This design was run with a modified .lib file in place of the original IHP SG13G2 PDK's. Gate delays, capacitances and power were changed (see the excerpt below), so these are not the results of the original IHP SG13G2. The PDK's .lef, .gds and wire RC files are unchanged.

<file path="config.mk">
export PLATFORM = ihp-sg13g2
export DESIGN_NAME = clock_gen_flat
export DESIGN_NICKNAME = d
export VERILOG_FILES = /design/src/rtl/clock_gen_if.sv /design/src/rtl/clock_gen.sv /design/src/flat_wrapper.sv
export SDC_FILE = /design/constraint.sdc
export NUM_CORES = 1
export LEC_CHECK = 0
export BUFFER_PORTS_ARGS = -buffer_cell sg13g2_buf_4
export CORE_ASPECT_RATIO = 0.5
export CORE_UTILIZATION = 40
export DETAILED_ROUTE_END_ITERATION = 10
export LIB_FILES = /design/modified/sg13g2_stdcell_typ_1p20V_25C.lib
export PLACE_DENSITY = 0.68
export SETUP_SLACK_MARGIN = 0.5
export SYNTH_ARGS = -nofsm -noshare
export SYNTH_HDL_FRONTEND = slang
export SYNTH_SLANG_ARGS = --single-unit
</file>
<file path="constraint.sdc">
create_clock -name clock -period 1.1 [get_ports clock]
set_input_delay 0.22 -clock clock [delete_from_list [all_inputs] [get_ports clock]]
set_output_delay 0.22 -clock clock [all_outputs]
set_load 0.05 [all_outputs]
</file>
<file path="src/rtl/clock_gen_if.sv">
`default_nettype none
// ============================================================================
// Module   : clock_gen_if
// Brief    : Control and strobe bundle between a clock_gen and its user.
// Revision : 1.0 - initial release
// ============================================================================
interface clock_gen_if #(
    parameter int CNT_W = 16
);
    logic             en;
    logic             load;
    logic [CNT_W-1:0] half_period_i;
    logic             clk_out;
    logic             rise;
    logic             fall;

    modport master (
        output en,
        output load,
        output half_period_i,
        input  clk_out,
        input  rise,
        input  fall
    );

    modport slave (
        input  en,
        input  load,
        input  half_period_i,
        output clk_out,
        output rise,
        output fall
    );
endinterface
`default_nettype wire

</file>
<file path="src/rtl/clock_gen.sv">
`default_nettype none
// ============================================================================
// Module   : clock_gen
// Brief    : Programmable 50%-duty clock divider with rise/fall edge strobes.
// Revision : 1.0 - initial release
// ============================================================================
module clock_gen #(
    parameter int HALF_PERIOD = 12,
    parameter int CNT_W       = 16
) (
    input  wire logic  clock,
    input  wire logic  reset,
    clock_gen_if.slave bus
);

    localparam logic [CNT_W-1:0] c_HALF_RST = CNT_W'(HALF_PERIOD);
    localparam logic [CNT_W-1:0] c_ONE      = CNT_W'(1);

    logic [CNT_W-1:0] r_half;
    logic [CNT_W-1:0] r_count;
    logic             r_clk_out;
    logic             r_rise;
    logic             r_fall;

    logic             w_terminal;
    logic [CNT_W-1:0] w_load_half;

    assign w_terminal  = (r_count == (r_half - c_ONE));
    // A zero half-period would never terminate; treat it as the fastest rate.
    assign w_load_half = (bus.half_period_i == '0) ? c_ONE : bus.half_period_i;

    always_ff @(posedge clock) begin
        if (reset) begin
            r_half    <= c_HALF_RST;
            r_count   <= '0;
            r_clk_out <= 1'b0;
            r_rise    <= 1'b0;
            r_fall    <= 1'b0;
        end else if (bus.load) begin
            r_half    <= w_load_half;
            r_count   <= '0;
            r_rise    <= 1'b0;
            r_fall    <= 1'b0;
        end else if (bus.en) begin
            if (w_terminal) begin
                r_count   <= '0;
                r_clk_out <= ~r_clk_out;
                r_rise    <= ~r_clk_out;
                r_fall    <= r_clk_out;
            end else begin
                r_count   <= r_count + c_ONE;
                r_rise    <= 1'b0;
                r_fall    <= 1'b0;
            end
        end else begin
            r_rise    <= 1'b0;
            r_fall    <= 1'b0;
        end
    end

    assign bus.clk_out = r_clk_out;
    assign bus.rise    = r_rise;
    assign bus.fall    = r_fall;

endmodule
`default_nettype wire

</file>
<file path="src/flat_wrapper.sv">
// flat-port wrapper written by rule: the top's interface ports become plain ports
module clock_gen_flat 
#(
    parameter int HALF_PERIOD = 12,
    parameter int CNT_W       = 16
)
  (clock, reset, bus_en, bus_load, bus_half_period_i, bus_clk_out, bus_rise, bus_fall);
  clock_gen_if #(.CNT_W(CNT_W)) bus_i ();
  input  wire logic clock;
  input  wire logic reset;
  input wire logic [$bits(bus_i.en)-1:0] bus_en;
  input wire logic [$bits(bus_i.load)-1:0] bus_load;
  input wire logic [$bits(bus_i.half_period_i)-1:0] bus_half_period_i;
  output wire logic [$bits(bus_i.clk_out)-1:0] bus_clk_out;
  output wire logic [$bits(bus_i.rise)-1:0] bus_rise;
  output wire logic [$bits(bus_i.fall)-1:0] bus_fall;
  assign bus_i.en = bus_en;
  assign bus_i.load = bus_load;
  assign bus_i.half_period_i = bus_half_period_i;
  assign bus_clk_out = bus_i.clk_out;
  assign bus_rise = bus_i.rise;
  assign bus_fall = bus_i.fall;
  clock_gen #(.HALF_PERIOD(HALF_PERIOD), .CNT_W(CNT_W)) u_core (.clock(clock), .reset(reset), .bus(bus_i));
endmodule
</file>
<file path="ihp-sg13g2_excerpts/config.mk">
# Some lines of ihp-sg13g2/config.mk
# A value set with ?= is a default, which the design's own settings replace.
export DONT_USE_CELLS += \
sg13g2_lgcp_1 \
sg13g2_sighold \
sg13g2_slgcp_1 \
sg13g2_dfrbp_2
export IO_PLACER_V ?= Metal2
export IO_PLACER_H ?= Metal3
export MIN_ROUTING_LAYER    ?= Metal2
export MAX_ROUTING_LAYER    ?= Metal5
</file>
<file path="ihp-sg13g2_excerpts/tech.lef">
# Some lines of ihp-sg13g2/lef/sg13g2_tech.lef
LAYER Metal2
  TYPE ROUTING ;
  DIRECTION VERTICAL ;
  PITCH 0.48 ;
  WIDTH 0.20 ;
END Metal2
LAYER Metal3
  TYPE ROUTING ;
  DIRECTION HORIZONTAL ;
  PITCH 0.42 ;
  WIDTH 0.20 ;
END Metal3
LAYER Metal4
  TYPE ROUTING ;
  DIRECTION VERTICAL ;
  PITCH 0.48 ;
  WIDTH 0.20 ;
END Metal4
LAYER Metal5
  TYPE ROUTING ;
  DIRECTION HORIZONTAL ;
  PITCH 0.42 ;
  WIDTH 0.20 ;
END Metal5
# Some lines of ihp-sg13g2/lef/sg13g2_stdcell.lef
SITE CoreSite
  CLASS CORE ;
  SIZE 0.48 BY 3.78 ;
END CoreSite
</file>
<file path="ihp-sg13g2_excerpts/setRC.tcl">
# Some lines of ihp-sg13g2/setRC.tcl
# kohm/um and pF/um, for estimates until the routed wires are extracted.
set_layer_rc -layer Metal2 -resistance 2.53519E-03 -capacitance 1.69121E-04
set_layer_rc -layer Metal3 -resistance 1.54329E-03 -capacitance 1.82832E-04
set_layer_rc -layer Metal4 -resistance 6.31424E-04 -capacitance 1.66454E-04
set_layer_rc -layer Metal5 -resistance 6.84051E-04 -capacitance 8.57431E-05
set_wire_rc -signal -resistance 2.07259E-03 -capacitance 1.73072E-04
set_wire_rc -clock -resistance 2.48603E-03 -capacitance 1.44812E-04
</file>
<file path="ihp-sg13g2_excerpts/modified/cells.lib">
/* modified .lib (not the original values) */
/* An excerpt, not the whole library; the values are the modified ones that the flow read. It holds,
   for a selection of cell families, the type with the most total area after synthesis of run 1.
   Some cells of the worst setup path after layout of run 1 are included. Some of that path's arcs
   have their delay table, with only the index points near the path's slews and loads. Of an arc's
   conditions, only those that set its delay on the path are kept. Further tables are examples, with
   their first few index points only. Everything else is left out. */
/* /design/modified/sg13g2_stdcell_typ_1p20V_25C.lib (modified) */
library (sg13g2_stdcell_typ_1p20V_25C) {
  delay_model : table_lookup;
  capacitive_load_unit (1,pf);
  leakage_power_unit : "1pW";
  time_unit : "1ns";
  voltage_unit : "1V";
  input_threshold_pct_fall : 50;
  input_threshold_pct_rise : 50;
  nom_voltage : 1.2;
  output_threshold_pct_fall : 50;
  output_threshold_pct_rise : 50;
  slew_lower_threshold_pct_fall : 20;
  slew_lower_threshold_pct_rise : 20;
  slew_upper_threshold_pct_fall : 80;
  slew_upper_threshold_pct_rise : 80;
  power_lut_template (POWER_7x7ds1) {
    variable_1 : input_transition_time;
    variable_2 : total_output_net_capacitance;
  }
  lu_table_template (TIMING_DELAY_7x7ds1) {
    variable_1 : input_net_transition;
    variable_2 : total_output_net_capacitance;
  }
  power_lut_template (passive_POWER_7x1ds1) {
    variable_1 : input_transition_time;
  }
  cell (sg13g2_a21oi_1) {
    area : 9.072;
    cell_leakage_power : 121.346;
    pin (Y) {
      direction : "output";
      function : "!((A1*A2)+B1)";
    }
    pin (A1) {
      direction : "input";
      capacitance : 0.00286322;
    }
    pin (A2) {
      direction : "input";
      capacitance : 0.00289702;
    }
    pin (B1) {
      direction : "input";
      capacitance : 0.00273438;
    }
  }
  cell (sg13g2_a22oi_1) {
    area : 10.8486;
    pin (Y) {
      direction : "output";
      function : "!((A1*A2)+(B1*B2))";
      timing () {
        related_pin : "B1";
        timing_sense : negative_unate;
        timing_type : combinational;
        when : "(A1 * !A2)";
        cell_fall (TIMING_DELAY_7x7ds1) {
          index_1 ("0.0186, 0.0966");
          index_2 ("0.001, 0.0234, 0.039");
          values ( \
            "0.0282884, 0.0954166, 0.141438", \
            "0.0468532, 0.122238, 0.168796" \
          );
        }
      }
    }
    pin (A1) {
      direction : "input";
      capacitance : 0.00294843;
    }
    pin (A2) {
      direction : "input";
      capacitance : 0.00294091;
    }
    pin (B1) {
      direction : "input";
      capacitance : 0.00288598;
    }
    pin (B2) {
      direction : "input";
      capacitance : 0.00286462;
    }
  }
  cell (sg13g2_and4_1) {
    area : 14.5152;
    cell_leakage_power : 103.298;
    pin (X) {
      direction : "output";
      function : "(A*B*C*D)";
      timing () {
        related_pin : "B";
        timing_sense : positive_unate;
        timing_type : combinational;
        cell_rise (TIMING_DELAY_7x7ds1) {
          index_1 ("0.0186, 0.0966");
          index_2 ("0.001, 0.0234");
          values ( \
            "0.0842048, 0.139126", \
            "0.10365, 0.15876" \
          );
        }
      }
    }
    pin (A) {
      direction : "input";
      capacitance : 0.00253565;
    }
    pin (B) {
      direction : "input";
      capacitance : 0.0026705;
    }
    pin (C) {
      direction : "input";
      capacitance : 0.00266557;
    }
    pin (D) {
      direction : "input";
      capacitance : 0.00267409;
    }
  }
  cell (sg13g2_buf_1) {
    area : 7.2576;
    cell_leakage_power : 134.587;
    pin (X) {
      direction : "output";
      function : "A";
    }
    pin (A) {
      direction : "input";
      capacitance : 0.00228602;
    }
  }
  cell (sg13g2_buf_2) {
    area : 9.072;
    pin (X) {
      direction : "output";
      function : "A";
      timing () {
        related_pin : "A";
        timing_sense : positive_unate;
        timing_type : combinational;
        cell_rise (TIMING_DELAY_7x7ds1) {
          index_1 ("0.0186, 0.0966");
          index_2 ("0.001, 0.0468");
          values ( \
            "0.0297162, 0.0668871", \
            "0.0495595, 0.0873032" \
          );
        }
      }
    }
    pin (A) {
      direction : "input";
      capacitance : 0.00264545;
    }
  }
  cell (sg13g2_dfrbpq_1) {
    area : 48.9888;
    cell_leakage_power : 372.677;
    pin (Q) {
      direction : "output";
      function : "IQ";
    }
    pin (CLK) {
      direction : "input";
      capacitance : 0.00299125;
      internal_power () {
        rise_power (passive_POWER_7x1ds1) {
          index_1 ("0.0186, 0.0966, 0.174");
          values ( \
            "0.0113782, 0.0109803, 0.0110075" \
          );
        }
      }
    }
    pin (D) {
      direction : "input";
      capacitance : 0.00153319;
    }
    pin (RESET_B) {
      direction : "input";
      capacitance : 0.00549359;
    }
    ff (IQ,IQN) {
      clear : "RESET_B'";
      clocked_on : "CLK";
      next_state : "D";
    }
  }
  cell (sg13g2_dfrbpq_2) {
    area : 50.8032;
    pin (Q) {
      direction : "output";
      function : "IQ";
      timing () {
        related_pin : "CLK";
        timing_sense : non_unate;
        timing_type : rising_edge;
        cell_fall (TIMING_DELAY_7x7ds1) {
          index_1 ("0.0186, 0.0966");
          index_2 ("0.001, 0.0468, 0.078");
          values ( \
            "0.158456, 0.217711, 0.251017", \
            "0.194154, 0.25334, 0.286682" \
          );
        }
      }
    }
    pin (CLK) {
      direction : "input";
      capacitance : 0.00300138;
    }
    pin (D) {
      direction : "input";
      capacitance : 0.00153714;
    }
    pin (RESET_B) {
      direction : "input";
      capacitance : 0.00554118;
    }
    ff (IQ,IQN) {
      clear : "RESET_B'";
      clocked_on : "CLK";
      next_state : "D";
    }
  }
  cell (sg13g2_inv_1) {
    area : 5.4432;
    cell_leakage_power : 88.8345;
    pin (Y) {
      direction : "output";
      function : "!(A)";
      timing () {
        related_pin : "A";
        timing_sense : negative_unate;
        timing_type : combinational;
        cell_rise (TIMING_DELAY_7x7ds1) {
          index_1 ("0.0186, 0.0966");
          index_2 ("0.001, 0.0234");
          values ( \
            "0.0150122, 0.0619747", \
            "0.0290784, 0.0929867" \
          );
        }
      }
    }
    pin (A) {
      direction : "input";
      capacitance : 0.0025807;
    }
  }
  cell (sg13g2_mux2_1) {
    area : 18.144;
    cell_leakage_power : 241.412;
    pin (X) {
      direction : "output";
      function : "(!S*A0)+(S*A1)";
      timing () {
        related_pin : "A0";
        timing_sense : positive_unate;
        timing_type : combinational;
        cell_rise (TIMING_DELAY_7x7ds1) {
          index_1 ("0.0186, 0.0966, 0.174");
          index_2 ("0.001, 0.0234");
          values ( \
            "0.0692086, 0.131073", \
            "0.100319, 0.162475", \
            "0.121489, 0.184428" \
          );
        }
      }
    }
    pin (A0) {
      direction : "input";
      capacitance : 0.00250249;
    }
    pin (A1) {
      direction : "input";
      capacitance : 0.00259615;
    }
    pin (S) {
      direction : "input";
      capacitance : 0.00454528;
    }
  }
  cell (sg13g2_nand2_1) {
    area : 7.2576;
    cell_leakage_power : 67.4338;
    pin (Y) {
      direction : "output";
      function : "!(A*B)";
      timing () {
        related_pin : "A";
        timing_sense : negative_unate;
        timing_type : combinational;
        cell_rise (TIMING_DELAY_7x7ds1) {
          index_1 ("0.0186, 0.0966, 0.174");
          index_2 ("0.001, 0.0234, 0.039");
          values ( \
            "0.01772, 0.067751, 0.101475", \
            "0.0340904, 0.10102, 0.135947", \
            "0.0422599, 0.12738, 0.166479" \
          );
        }
      }
    }
    pin (A) {
      direction : "input";
      capacitance : 0.00259734;
    }
    pin (B) {
      direction : "input";
      capacitance : 0.00268031;
    }
  }
  cell (sg13g2_nor4_1) {
    area : 10.8864;
    cell_leakage_power : 102.755;
    pin (Y) {
      direction : "output";
      function : "!(A+B+C+D)";
      internal_power () {
        related_pin : "D";
        rise_power (POWER_7x7ds1) {
          index_1 ("0.0186, 0.0966");
          index_2 ("0.001, 0.0234, 0.039");
          values ( \
            "0.00251632, 0.00273061, 0.00272243", \
            "0.00239831, 0.00256914, 0.00259056" \
          );
        }
      }
    }
    pin (A) {
      direction : "input";
      capacitance : 0.00295688;
    }
    pin (B) {
      direction : "input";
      capacitance : 0.00297297;
    }
    pin (C) {
      direction : "input";
      capacitance : 0.00294261;
    }
    pin (D) {
      direction : "input";
      capacitance : 0.00280426;
    }
  }
  cell (sg13g2_nor4_2) {
    area : 21.7728;
    pin (Y) {
      direction : "output";
      function : "!(A+B+C+D)";
      timing () {
        related_pin : "C";
        timing_sense : negative_unate;
        timing_type : combinational;
        cell_rise (TIMING_DELAY_7x7ds1) {
          index_1 ("0.0186, 0.0966, 0.174");
          index_2 ("0.001, 0.0468, 0.078");
          values ( \
            "0.0585533, 0.234564, 0.352607", \
            "0.0737056, 0.251283, 0.369683", \
            "0.0838912, 0.266827, 0.38538" \
          );
        }
      }
    }
    pin (A) {
      direction : "input";
      capacitance : 0.00570129;
    }
    pin (B) {
      direction : "input";
      capacitance : 0.00565999;
    }
    pin (C) {
      direction : "input";
      capacitance : 0.00561534;
    }
    pin (D) {
      direction : "input";
      capacitance : 0.00547863;
    }
  }
  cell (sg13g2_o21ai_1) {
    area : 9.072;
    cell_leakage_power : 165.898;
    pin (Y) {
      direction : "output";
      function : "!((A1+A2)*B1)";
      timing () {
        related_pin : "A1";
        timing_sense : negative_unate;
        timing_type : combinational;
        cell_rise (TIMING_DELAY_7x7ds1) {
          index_1 ("0.0186, 0.0966, 0.174");
          index_2 ("0.001, 0.0234, 0.039");
          values ( \
            "0.0427786, 0.143121, 0.21183", \
            "0.0610229, 0.16386, 0.23275", \
            "0.0728858, 0.18161, 0.250751" \
          );
        }
      }
    }
    pin (A1) {
      direction : "input";
      capacitance : 0.00384357;
    }
    pin (A2) {
      direction : "input";
      capacitance : 0.00380828;
    }
    pin (B1) {
      direction : "input";
      capacitance : 0.00365898;
    }
  }
  cell (sg13g2_or4_1) {
    area : 14.5152;
    cell_leakage_power : 147.69;
    pin (X) {
      direction : "output";
      function : "(A+B+C+D)";
      timing () {
        related_pin : "B";
        timing_sense : positive_unate;
        timing_type : combinational;
        cell_fall (TIMING_DELAY_7x7ds1) {
          index_1 ("0.0186, 0.0966");
          index_2 ("0.001, 0.0234, 0.039");
          values ( \
            "0.106982, 0.158272, 0.182602", \
            "0.122632, 0.174015, 0.198452" \
          );
        }
      }
    }
    pin (A) {
      direction : "input";
      capacitance : 0.00300191;
    }
    pin (B) {
      direction : "input";
      capacitance : 0.00289669;
    }
    pin (C) {
      direction : "input";
      capacitance : 0.00285869;
    }
    pin (D) {
      direction : "input";
      capacitance : 0.00276346;
    }
  }
  cell (sg13g2_tiehi) {
    area : 7.2576;
    cell_leakage_power : 39.4849;
    pin (L_HI) {
      direction : "output";
      function : "1";
    }
  }
  cell (sg13g2_xor2_1) {
    area : 14.5152;
    cell_leakage_power : 216.236;
    pin (X) {
      direction : "output";
      function : "(A^B)";
      timing () {
        related_pin : "A";
        timing_sense : non_unate;
        timing_type : combinational;
        cell_rise (TIMING_DELAY_7x7ds1) {
          index_1 ("0.0186, 0.0966, 0.174");
          index_2 ("0.001, 0.0234, 0.039");
          values ( \
            "0.0322994, 0.104867, 0.154568", \
            "0.0480368, 0.123072, 0.172935", \
            "0.0576675, 0.138397, 0.188677" \
          );
        }
      }
      internal_power () {
        related_pin : "B";
        rise_power (POWER_7x7ds1) {
          index_1 ("0.0186, 0.0966");
          index_2 ("0.001, 0.0234");
          values ( \
            "0.00415607, 0.00391118", \
            "0.00374849, 0.00371602" \
          );
        }
      }
    }
    pin (A) {
      direction : "input";
      capacitance : 0.00706668;
    }
    pin (B) {
      direction : "input";
      capacitance : 0.0063168;
    }
  }
}
</file>
Results with the modified .lib:
The excerpt's cells in the synthesized netlist of run 1.
Instances and area: dfrbpq_1 (number 35, area of all instances 1714.6 µm²); nor4_1 (number 29, area of all instances 315.7 µm²); xor2_1 (number 17, area of all instances 246.8 µm²); nand2_1 (number 22, area of all instances 159.7 µm²); a21oi_1 (number 13, area of all instances 117.9 µm²); mux2_1 (number 5, area of all instances 90.7 µm²); buf_1 (number 11, area of all instances 79.8 µm²); nor4_2 (number 3, area of all instances 65.3 µm²); and4_1 (number 4, area of all instances 58.1 µm²); or4_1 (number 4, area of all instances 58.1 µm²); a22oi_1 (number 4, area of all instances 43.4 µm²); inv_1 (number 7, area of all instances 38.1 µm²); o21ai_1 (number 4, area of all instances 36.3 µm²); tiehi (number 1, area of all instances 7.3 µm²); types not in the excerpt (14) (number 79, area of all instances 841.9 µm²); total (number 238, area of all instances 3873.6 µm²).

Cell delays on the worst setup path of the routed design of run 1. Extracted parasitics: loads include the wires, and delays are computed at the effective capacitance, not at the whole load.

Path type: register -> register. Launch clock arrival: 0.0832 ns.

Arcs: dfrbpq_2 (timing arc CLK -> Q, edge in and out rise -> fall, input wire delay 0.0000 ns, slew at the input 0.0144 ns, load 0.0111 pF, cell delay 0.1696 ns, arrival at the output 0.2527 ns); nor4_2 (timing arc A -> Y, edge in and out fall -> rise, input wire delay 0.0001 ns, slew at the input 0.0290 ns, load 0.0048 pF, cell delay 0.0881 ns, arrival at the output 0.3409 ns); buf_2 (timing arc A -> X, edge in and out rise -> rise, input wire delay 0.0000 ns, slew at the input 0.0662 ns, load 0.0192 pF, cell delay 0.0566 ns, arrival at the output 0.3976 ns); buf_2 (timing arc A -> X, edge in and out rise -> rise, input wire delay 0.0004 ns, slew at the input 0.0267 ns, load 0.0084 pF, cell delay 0.0377 ns, arrival at the output 0.4357 ns); and4_1 (timing arc B -> X, edge in and out rise -> rise, input wire delay 0.0001 ns, slew at the input 0.0152 ns, load 0.0043 pF, cell delay 0.0914 ns, arrival at the output 0.5271 ns); a22oi_1 (timing arc B1 -> Y, edge in and out rise -> fall, input wire delay 0.0000 ns, slew at the input 0.0283 ns, load 0.0085 pF, cell delay 0.0534 ns, arrival at the output 0.5806 ns); or4_1 (timing arc B -> X, edge in and out fall -> fall, input wire delay 0.0001 ns, slew at the input 0.0528 ns, load 0.0176 pF, cell delay 0.1518 ns, arrival at the output 0.7324 ns); nor4_2 (timing arc C -> Y, edge in and out fall -> rise, input wire delay 0.0002 ns, slew at the input 0.0538 ns, load 0.0116 pF, cell delay 0.1064 ns, arrival at the output 0.8390 ns); buf_4 (timing arc A -> X, edge in and out rise -> rise, input wire delay 0.0001 ns, slew at the input 0.0995 ns, load 0.0604 pF, cell delay 0.0858 ns, arrival at the output 0.9250 ns); nor4_2 (timing arc C -> Y, edge in and out rise -> fall, input wire delay 0.0008 ns, slew at the input 0.0404 ns, load 0.0049 pF, cell delay 0.0259 ns, arrival at the output 0.9516 ns).

Arrival: 0.9517 ns. Required time: 1.0701 ns. Slack: 0.1184 ns.

Results with the modified .lib:
==> results.json, run 1 <==
{
  "ctsRootBufferMaster": "sg13g2_buf_8",
  "post_synth_instance_area_mm2": 0.003874,
  "pins_over_their_fanout_limit": 0,
  "clock_tree_from_tritoncts": "built",
  "rows": 18,
  "finClkSkew_ns": 0.001580,
  "numPlacedInstances": 310,
  "dp.final_hpwl_mm": 5.585,
  "detailroute.via_count": 2039,
  "synth-warning-count": 1,
  "finalMaxSlewViolations": 0,
  "globalRouteTotalUtil_pct": 6.061,
  "largest_net_degree_at_the_start_of_global_routing": 9,
  "synth_cell_types": 28,
  "final.setup.tns_ns": 0,
  "postRouteWirelength_mm": 7.816,
  "leakagePower_nw": 215.2,
  "timing_hold_violations_final": 0,
  "initial_utilization_pct": 41.04,
  "first_global_vias": 2089,
  "slowest_delay_ns": 0.17,
  "timing.final.ws_setup_ns": 0.1184,
  "final-instance-count-excl-fill": 357,
  "hold-path-cell-count": 2,
  "worstRegToRegCells": 9,
  "grt_remaining_overflow": 0,
  "grt_antenna_before_repair": 0,
  "clkSlewWorstSetupHoldPaths_ns": 0.01,
  "cp_data_arrival_time_ns": 0.95,
  "share_comb_of_total_power_pct": 8.7,
  "number_of_cells_on_the_critical_path": 9,
  "worst-setup-path-type": "reg -> reg",
  "mostFrequentLayoutCell": "sg13g2_buf_1",
  "final_cell_mix": "sg13g2_buf_1, sg13g2_tiehi, sg13g2_nor4_2, sg13g2_buf_4, sg13g2_dfrbpq_1",
  "post-synth-top-area-cell": "sg13g2_dfrbpq_1",
  "power.net_switching_w": 0.0005297,
  "remaining_drc_errors": 0,
  "path_max_fanout": 8,
  "final_layout_size_suffix_gt1_share_pct": 28.01,
  "n_tap_cell": 0,
  "dieHeight_um": 104.6,
  "cts_htree_levels": 3,
  "crit_path_start_kind": "flip-flop",
  "timing.critical_path.mode_cell": "sg13g2_nor4_2",
  "tightestPinTransition_ns": 0.1703,
  "report.final.setup_viol": 0,
  "rsz0062_at_grt": "true",
  "synthesized_flop_and_latch_total": 35,
  "finalCritPeriodShare_pct": 89.24,
  "period_minus_slack_ns": 0.9816,
  "peakVddDrop_v": 0.005435,
  "syn_inst": 238,
  "p_int_w": 0.002655,
  "avgRoutedWirePerCell_um": 21.89,
  "report.power.total_w": 0.003185,
  "grt_first_pass_wirelength_mm": 12.75,
  "clock_tree.buffer_depth": 2,
  "cp_data_required_time_ns": 1.07,
  "max-cap-violations": 0,
  "pin_count": 23,
  "yosys.area.top_type_share_pct": 44.26,
  "holdCritPathClass": "in -> reg",
  "buffers_added_on_ports": 22,
  "critical-path-top-delay-family": "simple AND/OR/NAND/NOR gates",
  "critical_path.cell_chain": "nor4_2 > buf_2 > buf_2 > and4_1 > a22oi_1 > or4_1 > nor4_2 > buf_4 > nor4_2",
  "routabilityCongestion": 0.4634,
  "syn-mean-instance-area_um2": 16.28,
  "crit_buf_inv": 3,
  "die_width_um": 174.2,
  "synth.area.top_cells": "sg13g2_dfrbpq_1, sg13g2_nor4_1, sg13g2_xor2_1",
  "share_clk_of_total_power_pct": 33.5,
  "crit_path_end_kind": "flip-flop",
  "pwr-share-seq_pct": 57.8,
  "antenna_cells_inserted": 0,
  "fp.dieArea_mm2": 0.01822,
  "powerDensity_mw_per_mm2": 584.8,
  "drt_first_pass_iters": 4,
  "drt-vias-per-instance": 5.711,
  "detailed_place.area_mm2": 0.004576,
  "power.share.switching_pct": 16.63,
  "nets": 374,
  "run_status": "finished, final reports clean",
  "dr.first_iter.drc_count": 136,
  "postRouteAntennaNets": 0,
  "final_design_area_no_fill_mm2": 0.005447,
  "clock-sinks": 35,
  "synth.yosys.seq_area_share_pct": 44.26,
  "floorplan.core_area_mm2": 0.009439,
  "area_growth_pct": 40.61,
  "slew-limit-headroom_pct": 93.21,
  "timing.critical_path.slowest_stage_cell": "sg13g2_dfrbpq_2",
  "cts_inserted_buffers": 9,
  "hold_buffers": 0,
  "achievable-frequency_ghz": 1.019,
  "detailedPlace.worstSlack_ns": 0.04525,
  "worstSkewPairLatency_ns": 0.08
}
-- metal layers --
layer / part of all wire, % / track usage [%] / wire length (um)
Metal3: 40 / 8.844 / 3133
Metal4: 4.0 / 0.07806 / 310
Metal5: 0 / 0 / 0
Metal2: 56 / 16.42 / 4372
-- through the flow --
| step | hold slack (ns) | util (%) |
|---|---|---|
| finish | 0.2321 | 57.71 |
| global route | 0.2270 | 57.71 |
| CTS | 0.2298 | 57.04 |
| detailed placement | 0.2706 | 48.48 |
| global placement | 0.2687 | 48.48 |
| floorplan | 0.2569 | - |
-- cell families after synthesis --
kind of cell / share of synthesized area (%)
mux: 2.342
other cells: 0.1874
xor+xnor: 11.24
buf+inv: 3.654
compound gates: 5.851
simple gates: 32.46
flops: 44.26
-- flip-flops by register name, indices dropped and copies added (netlist names) --
| name | flops |
|---|---|
| u_core.bus.fall | 1 |
| u_core.r_half | 16 |
| u_core.r_count | 16 |
| u_core.bus.rise | 1 |
| u_core.bus.clk_out | 1 |
-- synthesized netlist by cell type --
cell              n
sg13g2_dfrbpq_1  35
sg13g2_nor4_1    29
sg13g2_nand2_1   22
sg13g2_xor2_1    17
sg13g2_nand2b_1  14
sg13g2_a21oi_1   13
sg13g2_xnor2_1   13
sg13g2_buf_1     11
sg13g2_nor2b_1    9
sg13g2_nand4_1    8
sg13g2_nor2_1     8
sg13g2_inv_1      7
sg13g2_or2_1      6
sg13g2_mux2_1     5
sg13g2_nand3_1    5
sg13g2_a22oi_1    4
sg13g2_and4_1     4
sg13g2_nand3b_1   4
sg13g2_nor3_1     4
sg13g2_o21ai_1    4
sg13g2_or4_1      4
sg13g2_nor4_2     3
sg13g2_a221oi_1   2
sg13g2_and3_1     2
sg13g2_or3_1      2
sg13g2_and2_1     1
sg13g2_buf_8      1
sg13g2_tiehi      1
-- area by class of cell --
type | instances | area [um2]
fill | 491 | 3992
clock buffer | 14 | 257.6
inverter | 7 | 38.10
sequential | 35 | 1735
timing repair buffer | 83 | 840.1
multi-input combinational | 183 | 2322
tie | 35 | 254.0
-- final timing paths --
path / startpoint / slack [ns] / end
worst max-delay path: u_core.r_half[6] / 0.12 / u_core.r_count[9]
worst min-delay path: reset / 0.23 / u_core.bus.fall
worst max register to register: u_core.r_half[6] / 0.12 / u_core.r_count[9]
worst min register to register: u_core.bus.clk_out / 0.25 / u_core.bus.rise
-- repair_timing --
| action | CTS | global route |
|---|---|---|
| setup buffers | 29 | 4 |
| gates resized for setup | 49 | 10 |
| hold endpoints to repair | 0 | 0 |
| setup endpoints to repair | 31 | 30 |
| pin swaps | 26 | 5 |
-- power by group through the flow --
| stage | Combinational, W | Sequential [W] | Clock, W |
|---|---|---|---|
| floorplan | 0.000124 | 0.00185 | 0 |
| global placement | 0.000205 | 0.00185 | 0 |
| detailed placement | 0.000213 | 0.00185 | 0 |
| CTS | 0.000262 | 0.00184 | 0.00110 |
| global route | 0.000305 | 0.00184 | 0.00115 |
| finish | 0.000277 | 0.00184 | 0.00107 |
Power figures use the tool's default switching activity.
==> inputs of run 2 (changes only) <==
- clock period: 1.1 -> 0.95 ns (I/O delays scaled with it)
Results with the modified .lib:
==> run 2 against run 1 <==
The run now ends with setup timing unresolved; global-route usage is 0.19 points higher; worst setup slack worse by 0.15 ns; combinational power is 35% higher; sequential cell count stayed put; maximum frequency is 0.25% lower; final area is 6.7% higher; first-iteration DRC count is 22% lower; largest cell class unchanged; highest routed layer unchanged.
==> results.json, run 2 (synthesis gave the netlist of run 1 again) <==
{
  "antenna_cells_inserted": 0,
  "drt-vias-per-instance": 5.445,
  "finalMaxSlewViolations": 0,
  "failed_checks": "setup timing",
  "cp_data_arrival_time_ns": 0.96,
  "timing.final.ws_setup_ns": -0.03404,
  "dieHeight_um": 104.6,
  "final-instance-count-excl-fill": 364,
  "cp_data_required_time_ns": 0.92,
  "run_status": "finished with violations",
  "worst-setup-path-type": "reg -> reg",
  "hold_buffers": 0,
  "fp.dieArea_mm2": 0.01822,
  "biggest_registers_after_layout": "u_core.r_count x16, u_core.r_half x16",
  "routabilityCongestion": 0.5029,
  "number_of_fillers_in_the_final_layout": 471,
  "buffers_added_on_ports": 22,
  "number_of_cells_on_the_critical_path": 7,
  "powerDensity_mw_per_mm2": 652.9,
  "nets": 379,
  "finalCritPeriodShare_pct": 103.6,
  "dp.final_hpwl_mm": 5.894,
  "critical-path-top-delay-family": "simple AND/OR/NAND/NOR gates",
  "final_layout_size_suffix_gt1_share_pct": 30.49,
  "postRouteWirelength_mm": 7.869,
  "crit_path_end_kind": "flip-flop",
  "grt_first_pass_wirelength_mm": 12.85,
  "rsz0062_at_grt": "true",
  "report.power.total_w": 0.003796,
  "leakagePower_nw": 214.7,
  "first_global_vias": 2132,
  "crit_buf_inv": 1,
  "worst_reg2reg_path_endpoint": "u_core.bus.clk_out",
  "achievable-frequency_ghz": 1.016,
  "area_growth_pct": 50.07,
  "dr.first_iter.drc_count": 106,
  "final_util_pct": 61.59,
  "remaining_drc_errors": 0,
  "worst_setup_ep": "u_core.bus.clk_out",
  "reg2reg_from": "u_core.r_half[0]",
  "final.setup.tns_ns": -0.1430,
  "detailed_place.area_mm2": 0.004785,
  "globalRouteTotalUtil_pct": 6.248,
  "rows": 18,
  "final_cell_mix": "sg13g2_buf_1, sg13g2_tiehi, sg13g2_nor4_2, sg13g2_dfrbpq_1",
  "holdCritPathClass": "in -> reg",
  "grt_remaining_overflow": 0,
  "max-cap-violations": 0,
  "clkSlewWorstSetupHoldPaths_ns": 0.02,
  "critPathLaunch": "u_core.r_half[0]",
  "final_design_area_no_fill_mm2": 0.005813,
  "worstSkewPairLatency_ns": 0.09,
  "crit_path_start_kind": "flip-flop",
  "timing_hold_violations_final": 0,
  "timing.critical_path.slowest_stage_cell": "sg13g2_dfrbpq_2",
  "postRouteAntennaNets": 0,
  "clock-sinks": 35,
  "numPlacedInstances": 333,
  "clock_tree.buffer_depth": 2,
  "floorplan.core_area_mm2": 0.009439,
  "avgRoutedWirePerCell_um": 21.62,
  "detailroute.via_count": 1982,
  "pin_count": 23,
  "grt_antenna_before_repair": 0,
  "initial_utilization_pct": 41.04,
  "die_width_um": 174.2,
  "path_max_fanout": 4,
  "drt_first_pass_iters": 4,
  "worstRegToRegCells": 7,
  "n_tap_cell": 0,
  "mostFrequentLayoutCell": "sg13g2_buf_1",
  "timing.critical_path.mode_cell": "sg13g2_nor4_2",
  "critical_path.cell_chain": "or4_1 > or3_1 > a221oi_1 > nor4_2 > buf_2 > nor4_2 > mux2_1",
  "tightestPinTransition_ns": 0.1665,
  "pins_over_their_fanout_limit": 0,
  "report.final.setup_viol": 12,
  "period_minus_slack_ns": 0.9840,
  "finClkSkew_ns": 0.002593,
  "r2r_setup_slack_ns": -0.03,
  "slew-limit-headroom_pct": 93.36,
  "slowest_delay_ns": 0.18,
  "largest_net_degree_at_the_start_of_global_routing": 9,
  "ctsRootBufferMaster": "sg13g2_buf_8",
  "peakVddDrop_v": 0.01344,
  "clock_tree_from_tritoncts": "built",
  "cts_htree_levels": 3,
  "cts_inserted_buffers": 9
}
run 2: power breakdown:
part / internal (W) / switching [W]
combinational: 0.000201 / 0.000173
sequential: 0.00211 / 0.0000204
clock: 0.000840 / 0.000453
run 2: how the worst min path moves through the flow:
stage,startpoint,end,depth (start not counted)
4_1_cts,reset,u_core.r_count[7],2
3_3_place_gp,u_core.bus.clk_out,u_core.bus.rise,1
3_5_place_dp,u_core.bus.clk_out,u_core.bus.rise,1
6_report,reset,u_core.r_count[4],2
5_1_grt,reset,u_core.r_count[4],2
2_1_floorplan,u_core.r_half[15],u_core.r_half[15],2
run 2: metal layers:
metal | share of wire (%) | wire (um) | GRT usage, %
Metal2 | 53 | 4168 | 14.99
Metal3 | 46 | 3610 | 10.58
Metal4 | 1.1 | 90 | 0
Metal5 | 0 | 0 | 0
run 2: metrics by stage:
step	worst slack (ns)	hold slack [ns]
after global placement	-0.01434	0.2408
after floorplan	-0.01846	0.2520
after CTS	-0.02044	0.2024
after detailed placement	-0.04952	0.2449
final	-0.03404	0.2122
after global routing	-0.1020	0.2043
run 2: area by class of cell:
| cell class | count | area (um2) | area share (%) |
|---|---|---|---|
| tie cells | 35 | 254.0 | 4.370 |
| inverters | 7 | 38.10 | 0.6554 |
| multi-input cells | 183 | 2302 | 39.61 |
| clock buffers | 16 | 272.2 | 4.682 |
| flip-flops and latches | 35 | 1735 | 29.84 |
| repair buffers | 88 | 1212 | 20.85 |
run 2: worst reg2reg max path: cells and delay by family (launching register included):
family | cells | stage delay (ns)
AOI/OAI and AO/OA | 1 | 0.13
buffers and inverters | 1 | 0.04
muxes | 1 | 0.15
DFF | 1 | 0.18
and+or+nand+nor | 4 | 0.37
run 2: repair_timing:
| action | CTS | global route |
|---|---|---|
| setup buffers | 10 | 5 |
| endpoints found under the setup margin | 38 | 38 |
| pin swaps | 16 | 15 |
| gates resized for setup | 60 | 23 |
